Note: the PDK is modified. The flow below ran on IHP SG13G2 with a modified .lib file, in which the cells' delays, pin capacitances and power were randomly rescaled. The results are therefore not those of the original IHP SG13G2. The other PDK files (.lef, .gds, wire RC) are unchanged.

`config.mk`:
```
export PLATFORM = ihp-sg13g2
export DESIGN_NAME = alu_issue_ctrl
export DESIGN_NICKNAME = d
export VERILOG_FILES = /design/src/rtl/alu_issue_ctrl.sv
export SDC_FILE = /design/constraint.sdc
export NUM_CORES = 1
export LEC_CHECK = 0
export BUFFER_PORTS_ARGS = -buffer_cell sg13g2_buf_1
export CAP_MARGIN = 20
export CORE_MARGIN = 22
export CORE_UTILIZATION = 35
export DETAILED_ROUTE_END_ITERATION = 8
export LIB_FILES = /design/modified/sg13g2_stdcell_typ_1p20V_25C.lib
export PLACE_DENSITY = 0.52
export SKIP_LAST_GASP = 1
export SLEW_MARGIN = 5
export SYNTH_ARGS = -nofsm -noshare
export SYNTH_HDL_FRONTEND = slang
export SYNTH_SLANG_ARGS = --single-unit
```
`constraint.sdc`:
```
create_clock -name clk -period 4.1 [get_ports clk]
set_clock_uncertainty 0.05 [all_clocks]
set_input_delay 0.205 -clock clk [delete_from_list [all_inputs] [get_ports clk]]
set_output_delay 0.205 -clock clk [all_outputs]
set_load 0.05 [all_outputs]
```
`src/rtl/alu_issue_ctrl.sv`:
```
// alu_issue_ctrl: issue/write-back stage wrapped around an external registered ALU.
// Latency: ALU op accept->write-back edge = 2+ALU_LAT cycles; LDI = 2 cycles; NOP = 1.
// Backpressure: instr_ready is high only in IDLE; instr is ignored while busy.
//
// Ports:
//   clk, rst                  clock, asynchronous active-high reset
//   instr_valid/instr_ready   16-bit instruction handshake (instr)
//   alu_a, alu_b, alu_ctrl    operands/op driven to the ALU, held between issues
//   alu_en                    one-cycle ALU enable pulse per ALU instruction
//   alu_result                registered ALU output, valid ALU_LAT edges after alu_en
//   wb_valid, wb_rd, wb_data  one-cycle register write-back report
//   zero/carry/neg_flag       status of the last completed ALU instruction
// Optional: define ALU_ISSUE_DBG_EN to add dbg_addr/dbg_data register-file read port.

module alu_issue_ctrl #(
   parameter int DATA_W  = 8,
   parameter int ALU_LAT = 1
) (
   input  logic              clk,
   input  logic              rst,
   input  logic              instr_valid,
   output logic              instr_ready,
   input  logic [15:0]       instr,
   output logic [DATA_W-1:0] alu_a,
   output logic [DATA_W-1:0] alu_b,
   output logic [1:0]        alu_ctrl,
   output logic              alu_en,
   input  logic [DATA_W-1:0] alu_result,
   output logic              wb_valid,
   output logic [1:0]        wb_rd,
   output logic [DATA_W-1:0] wb_data,
   output logic              zero_flag,
   output logic              carry_flag,
   output logic              neg_flag
`ifdef ALU_ISSUE_DBG_EN
   ,
   input  logic [1:0]        dbg_addr,
   output logic [DATA_W-1:0] dbg_data
`endif
);

   typedef enum logic [1:0] {S_IDLE, S_ISSUE, S_WAIT, S_WB} state_t;

   localparam logic [1:0] LAT_M1 = 2'(ALU_LAT - 1);

   state_t            state_q;
   logic              ready_q;
   logic              alu_en_q;
   logic [DATA_W-1:0] alu_a_q, alu_b_q;
   logic [1:0]        alu_ctrl_q;
   logic [1:0]        rd_q;
   logic              is_alu_q;
   logic [DATA_W-1:0] imm_q;
   logic [1:0]        cnt_q;
   logic              wb_valid_q;
   logic [1:0]        wb_rd_q;
   logic [DATA_W-1:0] wb_data_q;
   logic              zero_q, carry_q, neg_q;
   logic [DATA_W-1:0] rf_q [4];

   logic [DATA_W-1:0] wb_val_d;
   logic              carry_d;

   // Value written in WB: live ALU output for ALU ops, latched immediate for LDI.
   assign wb_val_d = is_alu_q ? alu_result : imm_q;
   // a+b overflows DATA_W bits exactly when a > (2^DATA_W-1-b), i.e. a > ~b.
   assign carry_d  = (alu_a_q > ~alu_b_q);

   always_ff @(posedge clk or posedge rst) begin
      if (rst) begin
         state_q    <= S_IDLE;
         ready_q    <= 1'b1;
         alu_en_q   <= 1'b0;
         alu_a_q    <= '0;
         alu_b_q    <= '0;
         alu_ctrl_q <= 2'b00;
         rd_q       <= 2'd0;
         is_alu_q   <= 1'b0;
         imm_q      <= '0;
         cnt_q      <= 2'd0;
         wb_valid_q <= 1'b0;
         wb_rd_q    <= 2'd0;
         wb_data_q  <= '0;
         zero_q     <= 1'b0;
         carry_q    <= 1'b0;
         neg_q      <= 1'b0;
         for (int i = 0; i < 4; i++) rf_q[i] <= '0;
      end else begin
         alu_en_q   <= 1'b0;
         wb_valid_q <= 1'b0;
         case (state_q)
            S_IDLE: begin
               if (instr_valid) begin
                  case (instr[15:14])
                     2'b00: begin
                        // Operands read now, so rd==rs is safe: old value issued.
                        alu_ctrl_q <= instr[13:12];
                        rd_q       <= instr[11:10];
                        alu_a_q    <= rf_q[instr[9:8]];
                        alu_b_q    <= rf_q[instr[7:6]];
                        is_alu_q   <= 1'b1;
                        alu_en_q   <= 1'b1;
                        ready_q    <= 1'b0;
                        state_q    <= S_ISSUE;
                     end
                     2'b01: begin
                        rd_q       <= instr[11:10];
                        imm_q      <= DATA_W'(instr[7:0]);
                        is_alu_q   <= 1'b0;
                        wb_valid_q <= 1'b1;
                        wb_rd_q    <= instr[11:10];
                        ready_q    <= 1'b0;
                        state_q    <= S_WB;
                     end
                     default: ; // NOP: handshake consumed, nothing else happens
                  endcase
               end
            end
            S_ISSUE: begin
               cnt_q <= LAT_M1;
               if (ALU_LAT > 1) begin
                  state_q <= S_WAIT;
               end else begin
                  wb_valid_q <= 1'b1;
                  wb_rd_q    <= rd_q;
                  state_q    <= S_WB;
               end
            end
            S_WAIT: begin
               // Leave when the decremented count reaches zero: ALU_LAT-1 WAIT cycles.
               cnt_q <= cnt_q - 2'd1;
               if (cnt_q == 2'd1) begin
                  wb_valid_q <= 1'b1;
                  wb_rd_q    <= rd_q;
                  state_q    <= S_WB;
               end
            end
            S_WB: begin
               rf_q[rd_q] <= wb_val_d;
               wb_data_q  <= wb_val_d;
               if (is_alu_q) begin
                  zero_q  <= (wb_val_d == '0);
                  carry_q <= (alu_ctrl_q == 2'b00) ? carry_d : 1'b0;
                  neg_q   <= (alu_ctrl_q == 2'b01) ? (alu_a_q < alu_b_q) : 1'b0;
               end
               ready_q <= 1'b1;
               state_q <= S_IDLE;
            end
            default: state_q <= S_IDLE;
         endcase
      end
   end

   assign instr_ready = ready_q;
   assign alu_en      = alu_en_q;
   assign alu_a       = alu_a_q;
   assign alu_b       = alu_b_q;
   assign alu_ctrl    = alu_ctrl_q;
   assign wb_valid    = wb_valid_q;
   assign wb_rd       = wb_rd_q;
   // During WB the written value is presented live; otherwise the last written value holds.
   assign wb_data     = wb_valid_q ? wb_val_d : wb_data_q;
   assign zero_flag   = zero_q;
   assign carry_flag  = carry_q;
   assign neg_flag    = neg_q;

`ifdef ALU_ISSUE_DBG_EN
   assign dbg_data = rf_q[dbg_addr];
`endif

endmodule

```
`ihp-sg13g2_excerpts/config.mk`:
```
# From ihp-sg13g2/config.mk (excerpt)
# The design's config.mk overrides what is set with ?=.
export DONT_USE_CELLS += \
sg13g2_lgcp_1 \
sg13g2_sighold \
sg13g2_slgcp_1 \
sg13g2_dfrbp_2
export IO_PLACER_V ?= Metal2
export IO_PLACER_H ?= Metal3
export CORE_MARGIN ?= 17.5
export PLACE_DENSITY ?= 0.65
export MIN_ROUTING_LAYER    ?= Metal2
export MAX_ROUTING_LAYER    ?= Metal5
```
`ihp-sg13g2_excerpts/tech.lef`:
```
# From ihp-sg13g2/lef/sg13g2_tech.lef (excerpt)
LAYER Metal1
  TYPE ROUTING ;
  DIRECTION HORIZONTAL ;
  PITCH 0.42 ;
  WIDTH 0.16 ;
END Metal1
LAYER Metal2
  TYPE ROUTING ;
  DIRECTION VERTICAL ;
  PITCH 0.48 ;
  WIDTH 0.20 ;
END Metal2
LAYER Metal3
  TYPE ROUTING ;
  DIRECTION HORIZONTAL ;
  PITCH 0.42 ;
  WIDTH 0.20 ;
END Metal3
LAYER Metal4
  TYPE ROUTING ;
  DIRECTION VERTICAL ;
  PITCH 0.48 ;
  WIDTH 0.20 ;
END Metal4
LAYER Metal5
  TYPE ROUTING ;
  DIRECTION HORIZONTAL ;
  PITCH 0.42 ;
  WIDTH 0.20 ;
END Metal5
# From ihp-sg13g2/lef/sg13g2_stdcell.lef (excerpt)
SITE CoreSite
  CLASS CORE ;
  SIZE 0.48 BY 3.78 ;
END CoreSite
```
`ihp-sg13g2_excerpts/setRC.tcl`:
```
# From ihp-sg13g2/setRC.tcl (excerpt)
# Resistance in kohm and capacitance in pF, per um of wire. Final timing uses extracted values instead.
set_layer_rc -layer Metal2 -resistance 2.53519E-03 -capacitance 1.69121E-04
set_layer_rc -layer Metal3 -resistance 1.54329E-03 -capacitance 1.82832E-04
set_layer_rc -layer Metal4 -resistance 6.31424E-04 -capacitance 1.66454E-04
set_layer_rc -layer Metal5 -resistance 6.84051E-04 -capacitance 8.57431E-05
set_wire_rc -signal -resistance 2.07259E-03 -capacitance 1.73072E-04
set_wire_rc -clock -resistance 2.48603E-03 -capacitance 1.44812E-04
```
`ihp-sg13g2_excerpts/modified/cells.lib`:
```
/* modified .lib (not the original values) */
/* An excerpt, not the whole library; the values are the modified ones that the flow read. It holds,
   for a selection of cell families, the type with the most total area after synthesis of the first
   run. Some cells of the worst setup path after synthesis of the first run are included. Some of
   that path's arcs have their delay table, with only the index points near the path's slews and
   loads. Where several tables fit an arc's edges, the slowest sets its delay; tables that set no
   delay on this path are left out. The other tables are samples, cut to their first index points.
   Everything else is left out. */
/* /design/modified/sg13g2_stdcell_typ_1p20V_25C.lib (modified) */
library (sg13g2_stdcell_typ_1p20V_25C) {
  delay_model : table_lookup;
  capacitive_load_unit (1,pf);
  leakage_power_unit : "1pW";
  time_unit : "1ns";
  voltage_unit : "1V";
  nom_voltage : 1.2;
  power_lut_template (POWER_7x7ds1) {
    variable_1 : input_transition_time;
    variable_2 : total_output_net_capacitance;
  }
  lu_table_template (TIMING_DELAY_7x7ds1) {
    variable_1 : input_net_transition;
    variable_2 : total_output_net_capacitance;
  }
  power_lut_template (passive_POWER_7x1ds1) {
    variable_1 : input_transition_time;
  }
  cell (sg13g2_a21oi_1) {
    area : 9.072;
    cell_leakage_power : 143.096;
    pin (Y) {
      direction : "output";
      function : "!((A1*A2)+B1)";
      timing () {
        related_pin : "B1";
        timing_sense : negative_unate;
        timing_type : combinational;
        when : "(A1 * !A2)";
        cell_rise (TIMING_DELAY_7x7ds1) {
          index_1 ("0.0186, 0.0966");
          index_2 ("0.039, 0.0648, 0.108");
          values ( \
            "0.322152, 0.501312, 0.80101", \
            "0.364734, 0.544446, 0.844625" \
          );
        }
      }
      internal_power () {
        related_pin : "B1";
        rise_power (POWER_7x7ds1) {
          index_1 ("0.0186, 0.0966, 0.174");
          index_2 ("0.001, 0.0234, 0.039");
          values ( \
            "0.00440956, 0.00528936, 0.0052082", \
            "0.00429268, 0.00480002, 0.00489446", \
            "0.00459548, 0.0046495, 0.0047665" \
          );
        }
      }
    }
    pin (A1) {
      direction : "input";
      capacitance : 0.00358656;
      rise_capacitance : 0.00355324;
      fall_capacitance : 0.00361988;
    }
    pin (A2) {
      direction : "input";
      capacitance : 0.00362889;
      rise_capacitance : 0.00368403;
      fall_capacitance : 0.00357376;
    }
    pin (B1) {
      direction : "input";
      capacitance : 0.00342517;
      rise_capacitance : 0.00350907;
      fall_capacitance : 0.00334127;
    }
  }
  cell (sg13g2_and2_1) {
    area : 9.072;
    cell_leakage_power : 116.969;
    pin (X) {
      direction : "output";
      function : "(A*B)";
      timing () {
        related_pin : "A";
        timing_sense : positive_unate;
        timing_type : combinational;
        cell_rise (TIMING_DELAY_7x7ds1) {
          index_1 ("0.0186, 0.0966, 0.174");
          index_2 ("0.001, 0.0234");
          values ( \
            "0.0702754, 0.143187", \
            "0.104396, 0.17834", \
            "0.126788, 0.201607" \
          );
        }
      }
    }
    pin (A) {
      direction : "input";
      capacitance : 0.00254256;
      rise_capacitance : 0.00254437;
      fall_capacitance : 0.00254074;
    }
    pin (B) {
      direction : "input";
      capacitance : 0.00253612;
      rise_capacitance : 0.0025895;
      fall_capacitance : 0.00248274;
    }
  }
  cell (sg13g2_buf_1) {
    area : 7.2576;
    pin (X) {
      direction : "output";
      function : "A";
      timing () {
        related_pin : "A";
        timing_sense : positive_unate;
        timing_type : combinational;
        cell_rise (TIMING_DELAY_7x7ds1) {
          index_1 ("0.0966, 0.174, 0.3294, 0.6408");
          index_2 ("0.001, 0.0234, 0.039");
          values ( \
            "0.122802, 0.220857, 0.285455", \
            "0.153606, 0.252753, 0.317228", \
            "0.196704, 0.300002, 0.364355", \
            "0.254643, 0.368532, 0.432333" \
          );
        }
      }
    }
    pin (A) {
      direction : "input";
      capacitance : 0.00210495;
      rise_capacitance : 0.00213224;
      fall_capacitance : 0.00207767;
    }
  }
  cell (sg13g2_buf_16) {
    area : 45.36;
    cell_leakage_power : 1454.66;
    pin (X) {
      direction : "output";
      function : "A";
    }
    pin (A) {
      direction : "input";
      capacitance : 0.0158564;
      rise_capacitance : 0.0161223;
      fall_capacitance : 0.0155905;
    }
  }
  cell (sg13g2_dfrbpq_1) {
    area : 48.9888;
    cell_leakage_power : 459.464;
    pin (Q) {
      direction : "output";
      function : "IQ";
      timing () {
        related_pin : "CLK";
        timing_sense : non_unate;
        timing_type : rising_edge;
        cell_rise (TIMING_DELAY_7x7ds1) {
          index_1 ("0.0186, 0.0966, 0.174");
          index_2 ("0.039, 0.0648, 0.108");
          values ( \
            "0.339036, 0.43103, 0.584044", \
            "0.388012, 0.479547, 0.632662", \
            "0.420699, 0.51222, 0.665288" \
          );
        }
      }
    }
    pin (CLK) {
      direction : "input";
      capacitance : 0.00296356;
      rise_capacitance : 0.0031772;
      fall_capacitance : 0.0027143;
      internal_power () {
        rise_power (passive_POWER_7x1ds1) {
          index_1 ("0.0186, 0.0966, 0.174");
          values ( \
            "0.0152446, 0.0147115, 0.0147479" \
          );
        }
      }
    }
    pin (D) {
      direction : "input";
      capacitance : 0.00151899;
      rise_capacitance : 0.0015082;
      fall_capacitance : 0.0015298;
    }
    pin (RESET_B) {
      direction : "input";
      capacitance : 0.00544273;
      rise_capacitance : 0.00545335;
      fall_capacitance : 0.00543387;
    }
    ff (IQ,IQN) {
      clear : "RESET_B'";
      clocked_on : "CLK";
      next_state : "D";
    }
  }
  cell (sg13g2_inv_1) {
    area : 5.4432;
    cell_leakage_power : 69.9336;
    pin (Y) {
      direction : "output";
      function : "!(A)";
      timing () {
        related_pin : "A";
        timing_sense : negative_unate;
        timing_type : combinational;
        cell_rise (TIMING_DELAY_7x7ds1) {
          index_1 ("0.0186, 0.0966, 0.174");
          index_2 ("0.001, 0.0234, 0.039");
          values ( \
            "0.0234438, 0.0967825, 0.146076", \
            "0.0454101, 0.145212, 0.19647", \
            "0.0563836, 0.183574, 0.24081" \
          );
        }
      }
    }
    pin (A) {
      direction : "input";
      capacitance : 0.0041578;
      rise_capacitance : 0.00423284;
      fall_capacitance : 0.00408278;
    }
  }
  cell (sg13g2_mux4_1) {
    area : 38.1024;
    cell_leakage_power : 539.371;
    pin (X) {
      direction : "output";
      function : "(A0*(!S0*!S1))+(A1*(S0*!S1))+(A2*(!S0*S1))+(A3*(S0*S1))";
      timing () {
        related_pin : "A0";
        timing_sense : positive_unate;
        timing_type : combinational;
        cell_rise (TIMING_DELAY_7x7ds1) {
          index_1 ("0.0186, 0.0966");
          index_2 ("0.001, 0.0234, 0.039");
          values ( \
            "0.211739, 0.33445, 0.403699", \
            "0.262487, 0.385405, 0.45468" \
          );
        }
      }
      internal_power () {
        related_pin : "S1";
        rise_power (POWER_7x7ds1) {
          index_1 ("0.0186, 0.0966");
          index_2 ("0.001, 0.0234, 0.039");
          values ( \
            "0.0147986, 0.015394, 0.0154849", \
            "0.0153824, 0.0161036, 0.016151" \
          );
        }
      }
    }
    pin (A0) {
      direction : "input";
      capacitance : 0.00325541;
      rise_capacitance : 0.00330628;
      fall_capacitance : 0.00320454;
    }
    pin (A1) {
      direction : "input";
      capacitance : 0.0032289;
      rise_capacitance : 0.00327664;
      fall_capacitance : 0.00318116;
    }
    pin (A2) {
      direction : "input";
      capacitance : 0.00325383;
      rise_capacitance : 0.00330268;
      fall_capacitance : 0.00320498;
    }
    pin (A3) {
      direction : "input";
      capacitance : 0.00332609;
      rise_capacitance : 0.00337357;
      fall_capacitance : 0.0032786;
    }
    pin (S0) {
      direction : "input";
      capacitance : 0.00965107;
      rise_capacitance : 0.0115019;
      fall_capacitance : 0.00780027;
    }
    pin (S1) {
      direction : "input";
      capacitance : 0.00587112;
      rise_capacitance : 0.00593576;
      fall_capacitance : 0.00580648;
    }
  }
  cell (sg13g2_nand2_1) {
    area : 7.2576;
    cell_leakage_power : 87.7452;
    pin (Y) {
      direction : "output";
      function : "!(A*B)";
      timing () {
        related_pin : "A";
        timing_sense : negative_unate;
        timing_type : combinational;
        cell_rise (TIMING_DELAY_7x7ds1) {
          index_1 ("0.0186, 0.0966, 0.174");
          index_2 ("0.001, 0.0234");
          values ( \
            "0.0333955, 0.127685", \
            "0.0642472, 0.190384", \
            "0.0796436, 0.240063" \
          );
        }
      }
    }
    pin (A) {
      direction : "input";
      capacitance : 0.00401144;
      rise_capacitance : 0.00406942;
      fall_capacitance : 0.00395347;
    }
    pin (B) {
      direction : "input";
      capacitance : 0.00413959;
      rise_capacitance : 0.00430348;
      fall_capacitance : 0.00397568;
    }
  }
  cell (sg13g2_nor2_1) {
    area : 7.2576;
    cell_leakage_power : 154.238;
    pin (Y) {
      direction : "output";
      function : "!(A+B)";
      timing () {
        related_pin : "B";
        timing_sense : negative_unate;
        timing_type : combinational;
        cell_fall (TIMING_DELAY_7x7ds1) {
          index_1 ("0.174, 0.3294, 0.6408");
          index_2 ("0.001, 0.0234");
          values ( \
            "0.0474529, 0.134117", \
            "0.0599162, 0.178836", \
            "0.0759716, 0.244283" \
          );
        }
      }
    }
    pin (A) {
      direction : "input";
      capacitance : 0.00419614;
      rise_capacitance : 0.00415681;
      fall_capacitance : 0.00423547;
    }
    pin (B) {
      direction : "input";
      capacitance : 0.0040283;
      rise_capacitance : 0.00413002;
      fall_capacitance : 0.00392657;
    }
  }
  cell (sg13g2_o21ai_1) {
    area : 9.072;
    cell_leakage_power : 117.775;
    pin (Y) {
      direction : "output";
      function : "!((A1+A2)*B1)";
      timing () {
        related_pin : "A1";
        timing_sense : negative_unate;
        timing_type : combinational;
        cell_rise (TIMING_DELAY_7x7ds1) {
          index_1 ("0.0186, 0.0966, 0.174");
          index_2 ("0.001, 0.0234");
          values ( \
            "0.102936, 0.344386", \
            "0.146836, 0.394289", \
            "0.175381, 0.436998" \
          );
        }
      }
    }
    pin (A1) {
      direction : "input";
      capacitance : 0.00360756;
      rise_capacitance : 0.00370667;
      fall_capacitance : 0.00350844;
    }
    pin (A2) {
      direction : "input";
      capacitance : 0.00357444;
      rise_capacitance : 0.00377447;
      fall_capacitance : 0.00337442;
    }
    pin (B1) {
      direction : "input";
      capacitance : 0.0034343;
      rise_capacitance : 0.00353059;
      fall_capacitance : 0.00333801;
    }
  }
  cell (sg13g2_or2_1) {
    area : 9.072;
    cell_leakage_power : 105.703;
    pin (X) {
      direction : "output";
      function : "(A+B)";
      timing () {
        related_pin : "A";
        timing_sense : positive_unate;
        timing_type : combinational;
        cell_rise (TIMING_DELAY_7x7ds1) {
          index_1 ("0.0186, 0.0966");
          index_2 ("0.001, 0.0234, 0.039");
          values ( \
            "0.071022, 0.15415, 0.208875", \
            "0.117848, 0.201635, 0.256428" \
          );
        }
      }
    }
    pin (A) {
      direction : "input";
      capacitance : 0.00269094;
      rise_capacitance : 0.00268064;
      fall_capacitance : 0.00270123;
    }
    pin (B) {
      direction : "input";
      capacitance : 0.00250386;
      rise_capacitance : 0.00256037;
      fall_capacitance : 0.00244734;
    }
  }
  cell (sg13g2_xnor2_1) {
    area : 14.5152;
    cell_leakage_power : 325.261;
    pin (Y) {
      direction : "output";
      function : "!(A^B)";
      timing () {
        related_pin : "A";
        timing_sense : non_unate;
        timing_type : combinational;
        cell_rise (TIMING_DELAY_7x7ds1) {
          index_1 ("0.0186, 0.0966, 0.174");
          index_2 ("0.001, 0.0234, 0.039");
          values ( \
            "0.0810502, 0.277758, 0.411757", \
            "0.122087, 0.325689, 0.46023", \
            "0.14758, 0.367087, 0.50279" \
          );
        }
      }
    }
    pin (A) {
      direction : "input";
      capacitance : 0.0081516;
      rise_capacitance : 0.00819972;
      fall_capacitance : 0.00810347;
    }
    pin (B) {
      direction : "input";
      capacitance : 0.00737805;
      rise_capacitance : 0.00740893;
      fall_capacitance : 0.00734716;
    }
  }
}
```
Results with the modified .lib:
# Cells and area after synthesis of the first run, for the excerpt's cell types
# synth_cells_by_type
cell	count	total_area_um2
dfrbpq_1	81	3968.1
mux4_1	16	609.6
a21oi_1	40	362.9
o21ai_1	39	353.8
nor2_1	36	261.3
nand2_1	25	181.4
buf_16	3	136.1
inv_1	13	70.8
buf_1	9	65.3
and2_1	6	54.4
xnor2_1	3	43.5
or2_1	1	9.1
types not in the excerpt (20)	90	1224.6
all cells	362	7341.0

# Slew, load and delay along the worst setup path after synthesis of the first run
# Ideal clock, no wire load.
# synth_launch
path_type	register to output
launch_clock_arrival_ns	0.0000
# synth_arcs
cell	arc	edges	input_slew_ns	output_load_pF	cell_delay_ns	t_out_ns
dfrbpq_1	CLK -> Q	rise -> rise	0.0000	0.0521	0.3742	0.3742
buf_1	A -> X	rise -> rise	0.2794	0.0269	0.2993	0.6735
buf_1	A -> X	rise -> rise	0.1770	0.0367	0.3086	0.9821
nor2_1	B -> Y	rise -> fall	0.2338	0.0033	0.0626	1.0447
a21oi_1	B1 -> Y	fall -> rise	0.0466	0.0500	0.4139	1.4586
# synth_capture
t_arrival_ns	1.4586
required_time_ns	3.8450
setup_slack_ns	2.3864

Results with the modified .lib:
==> results of run 1 <==
-- stage by stage --
stage	setup slack [ns]	instances
4_1_cts	1.495	478
2_1_floorplan	1.791	362
3_5_place_dp	1.923	436
5_1_grt	1.395	478
3_3_place_gp	1.951	436
6_report	1.559	478
-- state kept, by name, summed over array words and instances (netlist names) --
register	flops
instr_ready	1
rf_q	32
alu_b	8
alu_a	8
wb_valid	1
alu_en	1
cnt_q	2
wb_data_q	8
zero_flag	1
carry_flag	1
neg_flag	1
is_alu_q	1
alu_ctrl	2
state_q	2
imm_q	8
rd_q	2
wb_rd	2
-- area by class of cell --
| class | instances | area (sq um) |
|---|---|---|
| Multi-Input combinational cell | 246 | 2941 |
| Clock buffer | 32 | 967.1 |
| Fill cell | 1206 | 11950 |
| Inverter | 13 | 70.76 |
| Sequential cell | 81 | 3968 |
| Timing Repair Buffer | 106 | 860.0 |
-- cells in the mapped netlist, types with 2 or more instances --
cell,instances,area (sq um)
a21o_1,3,38.10
a21oi_1,40,362.9
a21oi_2,5,72.58
a22oi_1,2,21.70
and2_1,6,54.43
and4_1,2,29.03
buf_1,9,65.32
buf_16,3,136.1
buf_2,4,36.29
buf_4,2,29.03
buf_8,4,94.35
dfrbpq_1,81,3968
inv_1,13,70.76
mux2_1,25,453.6
mux4_1,16,609.6
nand2_1,25,181.4
nand2_2,3,32.66
nand2b_1,8,72.58
nand3_1,5,45.36
nand4_1,2,21.77
nor2_1,36,261.3
nor2b_1,11,99.79
nor3_1,6,54.43
nor3_2,3,48.99
o21ai_1,39,353.8
xnor2_1,3,43.55
-- how the worst max path moves through the flow --
stage	startpoint	to	slack [ns]	cells past startpoint
2_1_floorplan	rst	alu_a[0]	1.79	1
3_3_place_gp	state_q[1]	rf_q[14]	1.95	6
3_5_place_dp	state_q[1]	rf_q[14]	1.92	6
4_1_cts	is_alu_q	wb_data[4]	1.49	6
5_1_grt	is_alu_q	wb_data[4]	1.40	7
6_report	is_alu_q	wb_data[4]	1.56	6
-- metal layers --
metal | vias up | GRT usage [%]
Metal4 | 0 | 0
Metal5 | - | 0
Metal2 | 1288 | 12.10
Metal1 | 1569 | -
Metal3 | 19 | 9.240
-- where the power goes --
part / switching (mW) / internal (mW)
clock network: 0.269 / 1.08
registers: 0.221 / 2.17
logic: 0.755 / 0.717
-- cell families (layout without fill, tap and decap cells) --
logic type,Yosys count,in the layout,synth area share [%]
AOI/OAI and AO/OA,90,90,11.76
xor gates and xnor gates,3,3,0.5932
buffers and inverters,35,151,5.882
DFF,81,81,54.05
muxes,41,41,14.48
and+or+nand+nor,112,112,13.22
==> flow_summary.yaml, run 1 <==
critical_path:
  rrSetupSlack_ns: 1.92
  crit_fanout: 7
  cp_num_buf_inv: 4
  start_kind: "flop"
  worstPathArrival_ns: 2.29
  worstRegToRegCells: 4
  critical_path.endpoint_type: "output pin"
  timing.rr.start: "state_q[1]"
  cpPeakStageDelay_ns: 0.34
  worstPathCellList: "buf_1, buf_1, buf_1, a21oi_2, a21oi_1, buf_1"
  cp_common_cell: "buf_1"
  crit_family: "buffers and inverters"
  worst-setup-path-type: "flop to output pin"
  r2r-end: "rf_q[1]"
  crit_slowest_cell: "buf_1"
  crit_required_ns: 3.85
layout:
  drive_gt1_share_pct: 9.833
  area_growth_pct: 19.97
  final_area_sq_um: 8807
  antenna_cells: 0
  nNetsFinal: 492
  final_common_cell: "buf_1"
  final_cell_mix: "96 x buf_1, 81 x dfrbpq_1, 40 x a21oi_1"
  finish.utilization_pct: 42.44
detailed_routing:
  drt_iter0_markers: 92
  antenna_left: 0
  routedWlPerCell_um: 28.10
  vias_per_cell: 6.017
  route.metal3.wl_um: 6775
  dr.pass1.iters: 4
  drt_wl_total_um: 13430
  num_vias: 2876
  route.layer.metal2.wl_um: 6498
  wl_metal4_um: 156
  top_layer: "Metal4"
  post-route-drc-count: 0
die:
  start_util_pct: 35.37
  n_tap_cell: 0
  io_pins: 61
  placementRows: 38
  die_x_um: 188.8
  dieArea_sq_um: 35650
  coreArea_sq_um: 20750
  die_y_um: 188.8
clock_tree:
  cts-resized-gates: 0
  cts_buffers: 17
  cts_setup_buffers: 0
  root_buffer: "buf_8"
  path_clk_slew_ns: 0.05
  cts_buffer_depth: 2
  clock_latency_ns: 0.44
  clkSinkCount: 81
  cts.hold.buffers_added: 10
  htreeDepth: 4
  cts_tree: "built"
timing:
  max_slew.worst_pin.slew_ns: 0.7077
  setup_tns_ns: 0
  hold_viol: 0
  drv_fanout: 1
  fin_crit_sh_pct: 61.98
  setup_viol: 0
  hold_slack_ns: 0.04043
  rsz0062_at_grt: "no"
  drv_slew: 0
  slew_headroom_pct: 71.78
  min_period_ns: 2.541
  fmax_mhz: 393.5
logic_synthesis:
  avgSynthCellArea_sq_um: 20.28
  yosysSeqAreaShare_pct: 54.05
  netlist_instances: 362
  synth_area_sq_um: 7341
  ys.flop_type: "dfrbpq_1"
  ys_ff_latch: 81
  synth_fp_nets: 389
  yosysUniqueCellTypes: 32
  synth_warnings: 1
power:
  peakVddDrop_mv: 6.177
  p_leak_nw: 1257
  cellPowerDensity_nw_per_um2: 591.9
  fin_total_pwr_mw: 5.213
placed_design:
  postPlaceCellArea_sq_um: 7677
  gp_congestion: 0.5217
  dp_hpwl_um: 10520
  port_buffers: 60
global_routing:
  grt_use_total_pct: 5.263
  antenna_found_initial: 0
  grt_pass1_vias: 3091
  grt_overflow: 0
  grt_max_degree: 17
  grt_pass1_wl_um: 21050
outcome:
  violations: "max-fanout violations"
  status: "complete, but fails checks"
hold_path:
  hold_start: "instr[6]"
  whs_path_depth: 2
  min_path_type: "input pin to flop"
  min_to: "imm_q[6]"
job:
  max_cap_viol_count: 0
Note: power is estimated with default switching activity, not from simulation.
==> run 2: changes to the inputs <==
- ABC_AREA: default -> 1
- PLACE_DENSITY: 0.52 -> 0.54
- clock period: 4.1 -> 2.3 ns (I/O delays scaled with it)
Results with the modified .lib:
==> flow_summary.yaml, run 2 <==
timing:
  timing.final.ws_setup_ns: 0.1064
  rsz0062_at_grt: "yes"
  fin_crit_sh_pct: 95.37
  setup_viol: 0
  slew_headroom_pct: 84.89
  fmax_mhz: 455.9
  drv_slew: 0
  setup_tns_ns: 0
  max_slew.worst_pin.slew_ns: 0.3789
  drv_fanout: 1
  min_period_ns: 2.194
  hold_viol: 0
logic_synthesis:
  yosys-top-cells-count: "126 x nor2_1, 97 x a21oi_1, 88 x inv_1"
  yosysSeqAreaShare_pct: 50.73
  ys_ff_latch: 81
  synth_fp_nets: 557
  ys.flop_type: "dfrbpq_1"
  netlist_instances: 530
  synth_area_sq_um: 7822
  synth_warnings: 1
  yosysUniqueCellTypes: 23
  avgSynthCellArea_sq_um: 14.76
  synth_area_leader_cell: "dfrbpq_1"
  synth_top_area_share_pct: 50.73
  synth_area_leaders: "dfrbpq_1 51%, nor2_1 12%, a21oi_1 11%"
  synth.most_common_cell: "nor2_1"
critical_path:
  worstRegToRegCells: 7
  worstPathArrival_ns: 2.03
  worst-setup-path-type: "flop to output pin"
  crit_required_ns: 2.13
  start_kind: "flop"
  rrSetupSlack_ns: 0.32
  critical_path.endpoint_type: "output pin"
  crit_fanout: 7
die:
  io_pins: 61
  n_tap_cell: 0
  placementRows: 39
  die_y_um: 193.5
  die_x_um: 193.5
  start_util_pct: 35.54
  coreArea_sq_um: 22010
  dieArea_sq_um: 37440
detailed_routing:
  dr.pass1.iters: 4
  route.layer.metal2.wl_um: 8019
  drt_wl_total_um: 15720
  drt_iter0_markers: 146
  num_vias: 3733
  antenna_left: 0
  wl_metal4_um: 228
  post-route-drc-count: 0
  routedWlPerCell_um: 23.99
  route.metal3.wl_um: 7466
  vias_per_cell: 5.699
placed_design:
  dp_hpwl_um: 12480
  port_buffers: 60
  gp_congestion: 0.5107
  dp_slack_ns: 0.5344
outcome:
  status: "complete, but fails checks"
  violations: "max-fanout violations"
layout:
  area_growth_pct: 21.53
  register_area_sq_um: 3968
  n_fill_cell: 1368
  final_common_cell: "nor2_1"
  top_register: "rf_q"
  largest_reg_flops: 32
  antenna_cells: 0
  multi_input_area_sq_um: 3037
  nNetsFinal: 669
  final_cell_mix: "126 x nor2_1, 97 x a21oi_1, 97 x buf_1"
  drive_gt1_share_pct: 8.702
clock_tree:
  path_clk_slew_ns: 0.05
  cts_setup_buffers: 0
  htreeDepth: 4
  clkSinkCount: 81
  cts_tree: "built"
  root_buffer: "buf_8"
  cts_buffer_depth: 2
  clock_latency_ns: 0.44
  cts_buffers: 17
global_routing:
  grt_pass1_wl_um: 24680
  grt_pass1_vias: 3817
  antenna_found_initial: 0
  grt_use_total_pct: 5.883
  grt_max_degree: 17
  grt_overflow: 0
power:
  cellPowerDensity_nw_per_um2: 980.4
  p_leak_nw: 1290
  fin_total_pwr_mw: 9.320
  peakVddDrop_mv: 6.979
job:
  max_cap_viol_count: 0
hold_path:
  min_path_type: "input pin to flop"
  whs_path_depth: 5
[run 2: critical path, stage by stage (launching register included)]
cell and delay, ns:
dfrbpq_1 0.35, buf_1 0.31, mux2_2 0.46, nor2_1 0.09, a21oi_1 0.06, buf_1 0.31
[run 2: report_power, final]
part | total (mW) | internal [mW] | switching [mW]
Combinational | 2.75 | 1.21 | 1.55
Sequential | 4.17 | 3.83 | 0.338
Clock | 2.40 | 1.92 | 0.479
Total | 9.32 | 6.96 | 2.36
[run 2: stage by stage]
step	cell area (sq um)	instances	hold WS [ns]	utilization [%]
after floorplan	7822	530	0.1675	-
after CTS	9500	655	0.01451	43.17
after global placement	8321	610	0.3021	37.81
final	9506	655	0.02831	43.19
after global routing	9506	655	0.04116	43.19
after detailed placement	8321	610	0.2974	37.81
[run 2: area by class of cell]
class | count | share of cell area, %
clock buffer | 32 | 10.17
sequential | 81 | 41.74
multi-input combinational | 332 | 31.95
inverter | 94 | 5.612
timing repair buffer | 116 | 10.52
[run 2: metal layers]
metal,vias up,share of wire [%],track usage [%]
Metal2,1671,51,14.06
Metal4,0,1.5,0
Metal1,1999,-,-
Metal3,63,48,9.924
Metal5,-,0,0
[run 2: logic make-up (layout without fill, tap and decap cells)]
group           Yosys count  in the layout  synth area share [%]
mux                      22             22                 5.103
flops                    81             81                 50.73
simple gates            204            204                 21.09
compound gates          106            106                 12.57
buf+inv                 117            242                 10.51
[run 2: path summary, 6_finish.rpt]
kind                            start          to
setup reg to reg           state_q[0]  state_q[1]
min in group asynchronous         rst    wb_rd[0]
setup / recovery             is_alu_q  wb_data[5]
hold / removal               instr[7]    alu_b[0]
hold reg to reg              wb_rd[1]    wb_rd[1]
max in group asynchronous         rst    rf_q[15]
[run 2: repair_timing]
item                                    CTS  global route
resized for setup                         0             3
hold buffers                             13             0
endpoints found under the setup margin    0             3
hold endpoints to repair                 15             0
==> run 3: changes to the inputs <==
- CELL_PAD_IN_SITES_DETAIL_PLACEMENT: default -> 0
- CELL_PAD_IN_SITES_GLOBAL_PLACEMENT: default -> 1
- PLACE_DENSITY: 0.54 -> 0.66
- clock period: 2.3 -> 1.9 ns (I/O delays scaled with it)
Results with the modified .lib:
==> flow_summary.yaml, run 3 (synthesized netlist as in run 2, its figures left out) <==
clock_tree:
  cts_buffers: 17
  root_buffer: "buf_8"
  cts_tree: "built"
  cts_setup_buffers: 0
  clock_latency_ns: 0.45
  clkSinkCount: 81
  htreeDepth: 4
  cts_buffer_depth: 2
  path_clk_slew_ns: 0.05
global_routing:
  grt_pass1_vias: 3915
  grt_use_total_pct: 5.989
  grt_pass1_wl_um: 25090
  grt_max_degree: 17
  grt_overflow: 0
  antenna_found_initial: 0
critical_path:
  crit_required_ns: 1.75
  crit_fanout: 6
  crit_slowest_cell: "mux2_1"
  crit_family: "multiplexers"
  cpPeakStageDelay_ns: 0.39
  worst-setup-path-type: "flop to output pin"
  worstPathCellList: "mux2_1, nor2_1, a21oi_1, buf_1"
  start_kind: "flop"
  cp_num_buf_inv: 1
  worstPathArrival_ns: 1.66
  critical_path.endpoint_type: "output pin"
detailed_routing:
  post-route-drc-count: 0
  vias_per_cell: 5.676
  route.metal3.wl_um: 7905
  num_vias: 3752
  drt_iter0_markers: 127
  routedWlPerCell_um: 24.31
  route.layer.metal2.wl_um: 7861
  wl_metal4_um: 301
  dr.pass1.iters: 4
  drt_wl_total_um: 16070
  antenna_left: 0
outcome:
  violations: "max-fanout violations"
  status: "complete, but fails checks"
placed_design:
  dp_hpwl_um: 12810
  gp_congestion: 0.5224
  port_buffers: 60
  dp_slack_ns: 0.2213
layout:
  final_cell_mix: "126 x nor2_1, 97 x a21oi_1, 97 x buf_1"
  n_fill_cell: 1359
  antenna_cells: 0
  top_register: "rf_q"
  area_growth_pct: 22.55
  largest_reg_flops: 32
  drive_gt1_share_pct: 9.531
  nNetsFinal: 675
  final_common_cell: "nor2_1"
timing:
  drv_fanout: 1
  drv_slew: 0
  hold_slack_ns: 0.02471
  setup_tns_ns: 0
  slew_headroom_pct: 83.96
  max_slew.worst_pin.slew_ns: 0.4021
  hold_viol: 0
  rsz0062_at_grt: "no"
  min_period_ns: 1.803
  fin_crit_sh_pct: 94.91
  fmax_mhz: 554.6
  timing.final.ws_setup_ns: 0.09675
  setup_viol: 0
power:
  clockPowerShare_pct: 25.7
  fin_total_pwr_mw: 11.32
  power.share.sequential_pct: 44.7
  p_leak_nw: 1293
  cellPowerDensity_nw_per_um2: 1181
  p_sw_share_pct: 25.25
  peakVddDrop_mv: 7.826
  p_int_mw: 8.461
  power_frac_comb_pct: 29.6
  switchingPower_mw: 2.859
job:
  max_cap_viol_count: 0
die:
  dieArea_sq_um: 37440
  die_x_um: 193.5
  start_util_pct: 35.54
  placementRows: 39
  coreArea_sq_um: 22010
  n_tap_cell: 0
  die_y_um: 193.5
  io_pins: 61
hold_path:
  min_path_type: "input pin to asynchronous set/reset pin"
[run 3: cell types whose count changed in the layout (fill, tap and decap cells not counted), sizes merged]
cell and delta:
buf +5, dlygate4sd3 +1
[run 3: area by class of cell]
class	count	area (sq um)	area share [%]
multi-input combinational	332	3034	31.65
timing repair buffer	122	1078	11.24
inverter	94	535.2	5.584
sequential	81	3972	41.43
clock buffer	32	967.1	10.09
[run 3: path summary, 6_finish.rpt]
| kind | start | endpoint | slack (ns) | cells past startpoint |
|---|---|---|---|---|
| hold / removal | rst | rf_q[16] | 0.02 | 2 |
| setup / recovery | is_alu_q | wb_data[5] | 0.1 | 4 |
| hold reg to reg | wb_rd[1] | wb_rd[1] | 0.32 | 2 |
| setup reg to reg | state_q[0] | imm_q[7] | 0.20 | 6 |
| max in group asynchronous | rst | rf_q[22] | 1.09 | 4 |
| min in group clk | alu_result[7] | zero_flag | 0.03 | 6 |
[run 3: power by group through the flow]
stage | Combinational [mW] | Clock (mW) | Sequential (mW)
2_1_floorplan | 2.34 | 0 | 5.35
3_3_place_gp | 3.27 | 0 | 5.10
3_5_place_dp | 3.30 | 0 | 5.11
4_1_cts | 3.37 | 2.94 | 5.07
5_1_grt | 3.65 | 3.02 | 5.13
6_report | 3.35 | 2.91 | 5.06
[run 3: per-stage QoR]
stage / std cells / area [sq um] / utilization [%]
2_1_floorplan: 530 / 7824 / -
3_3_place_gp: 615 / 8355 / 37.97
3_5_place_dp: 615 / 8355 / 37.97
4_1_cts: 661 / 9575 / 43.51
5_1_grt: 661 / 9585 / 43.56
6_report: 661 / 9585 / 43.56
[run 3: per-layer routing]
metal,track usage (%),vias up,part of all wire [%]
Metal1,-,1999,-
Metal3,10.35,54,49
Metal4,0,0,1.9
Metal5,0,-,0
Metal2,14.00,1699,49
[run 3: timing repair]
| item | in CTS | in global routing |
|---|---|---|
| hold endpoints to repair | 17 | 0 |
| endpoints found under the setup margin | 8 | 3 |
| hold buffers | 14 | 0 |
| resized for setup | 9 | 4 |
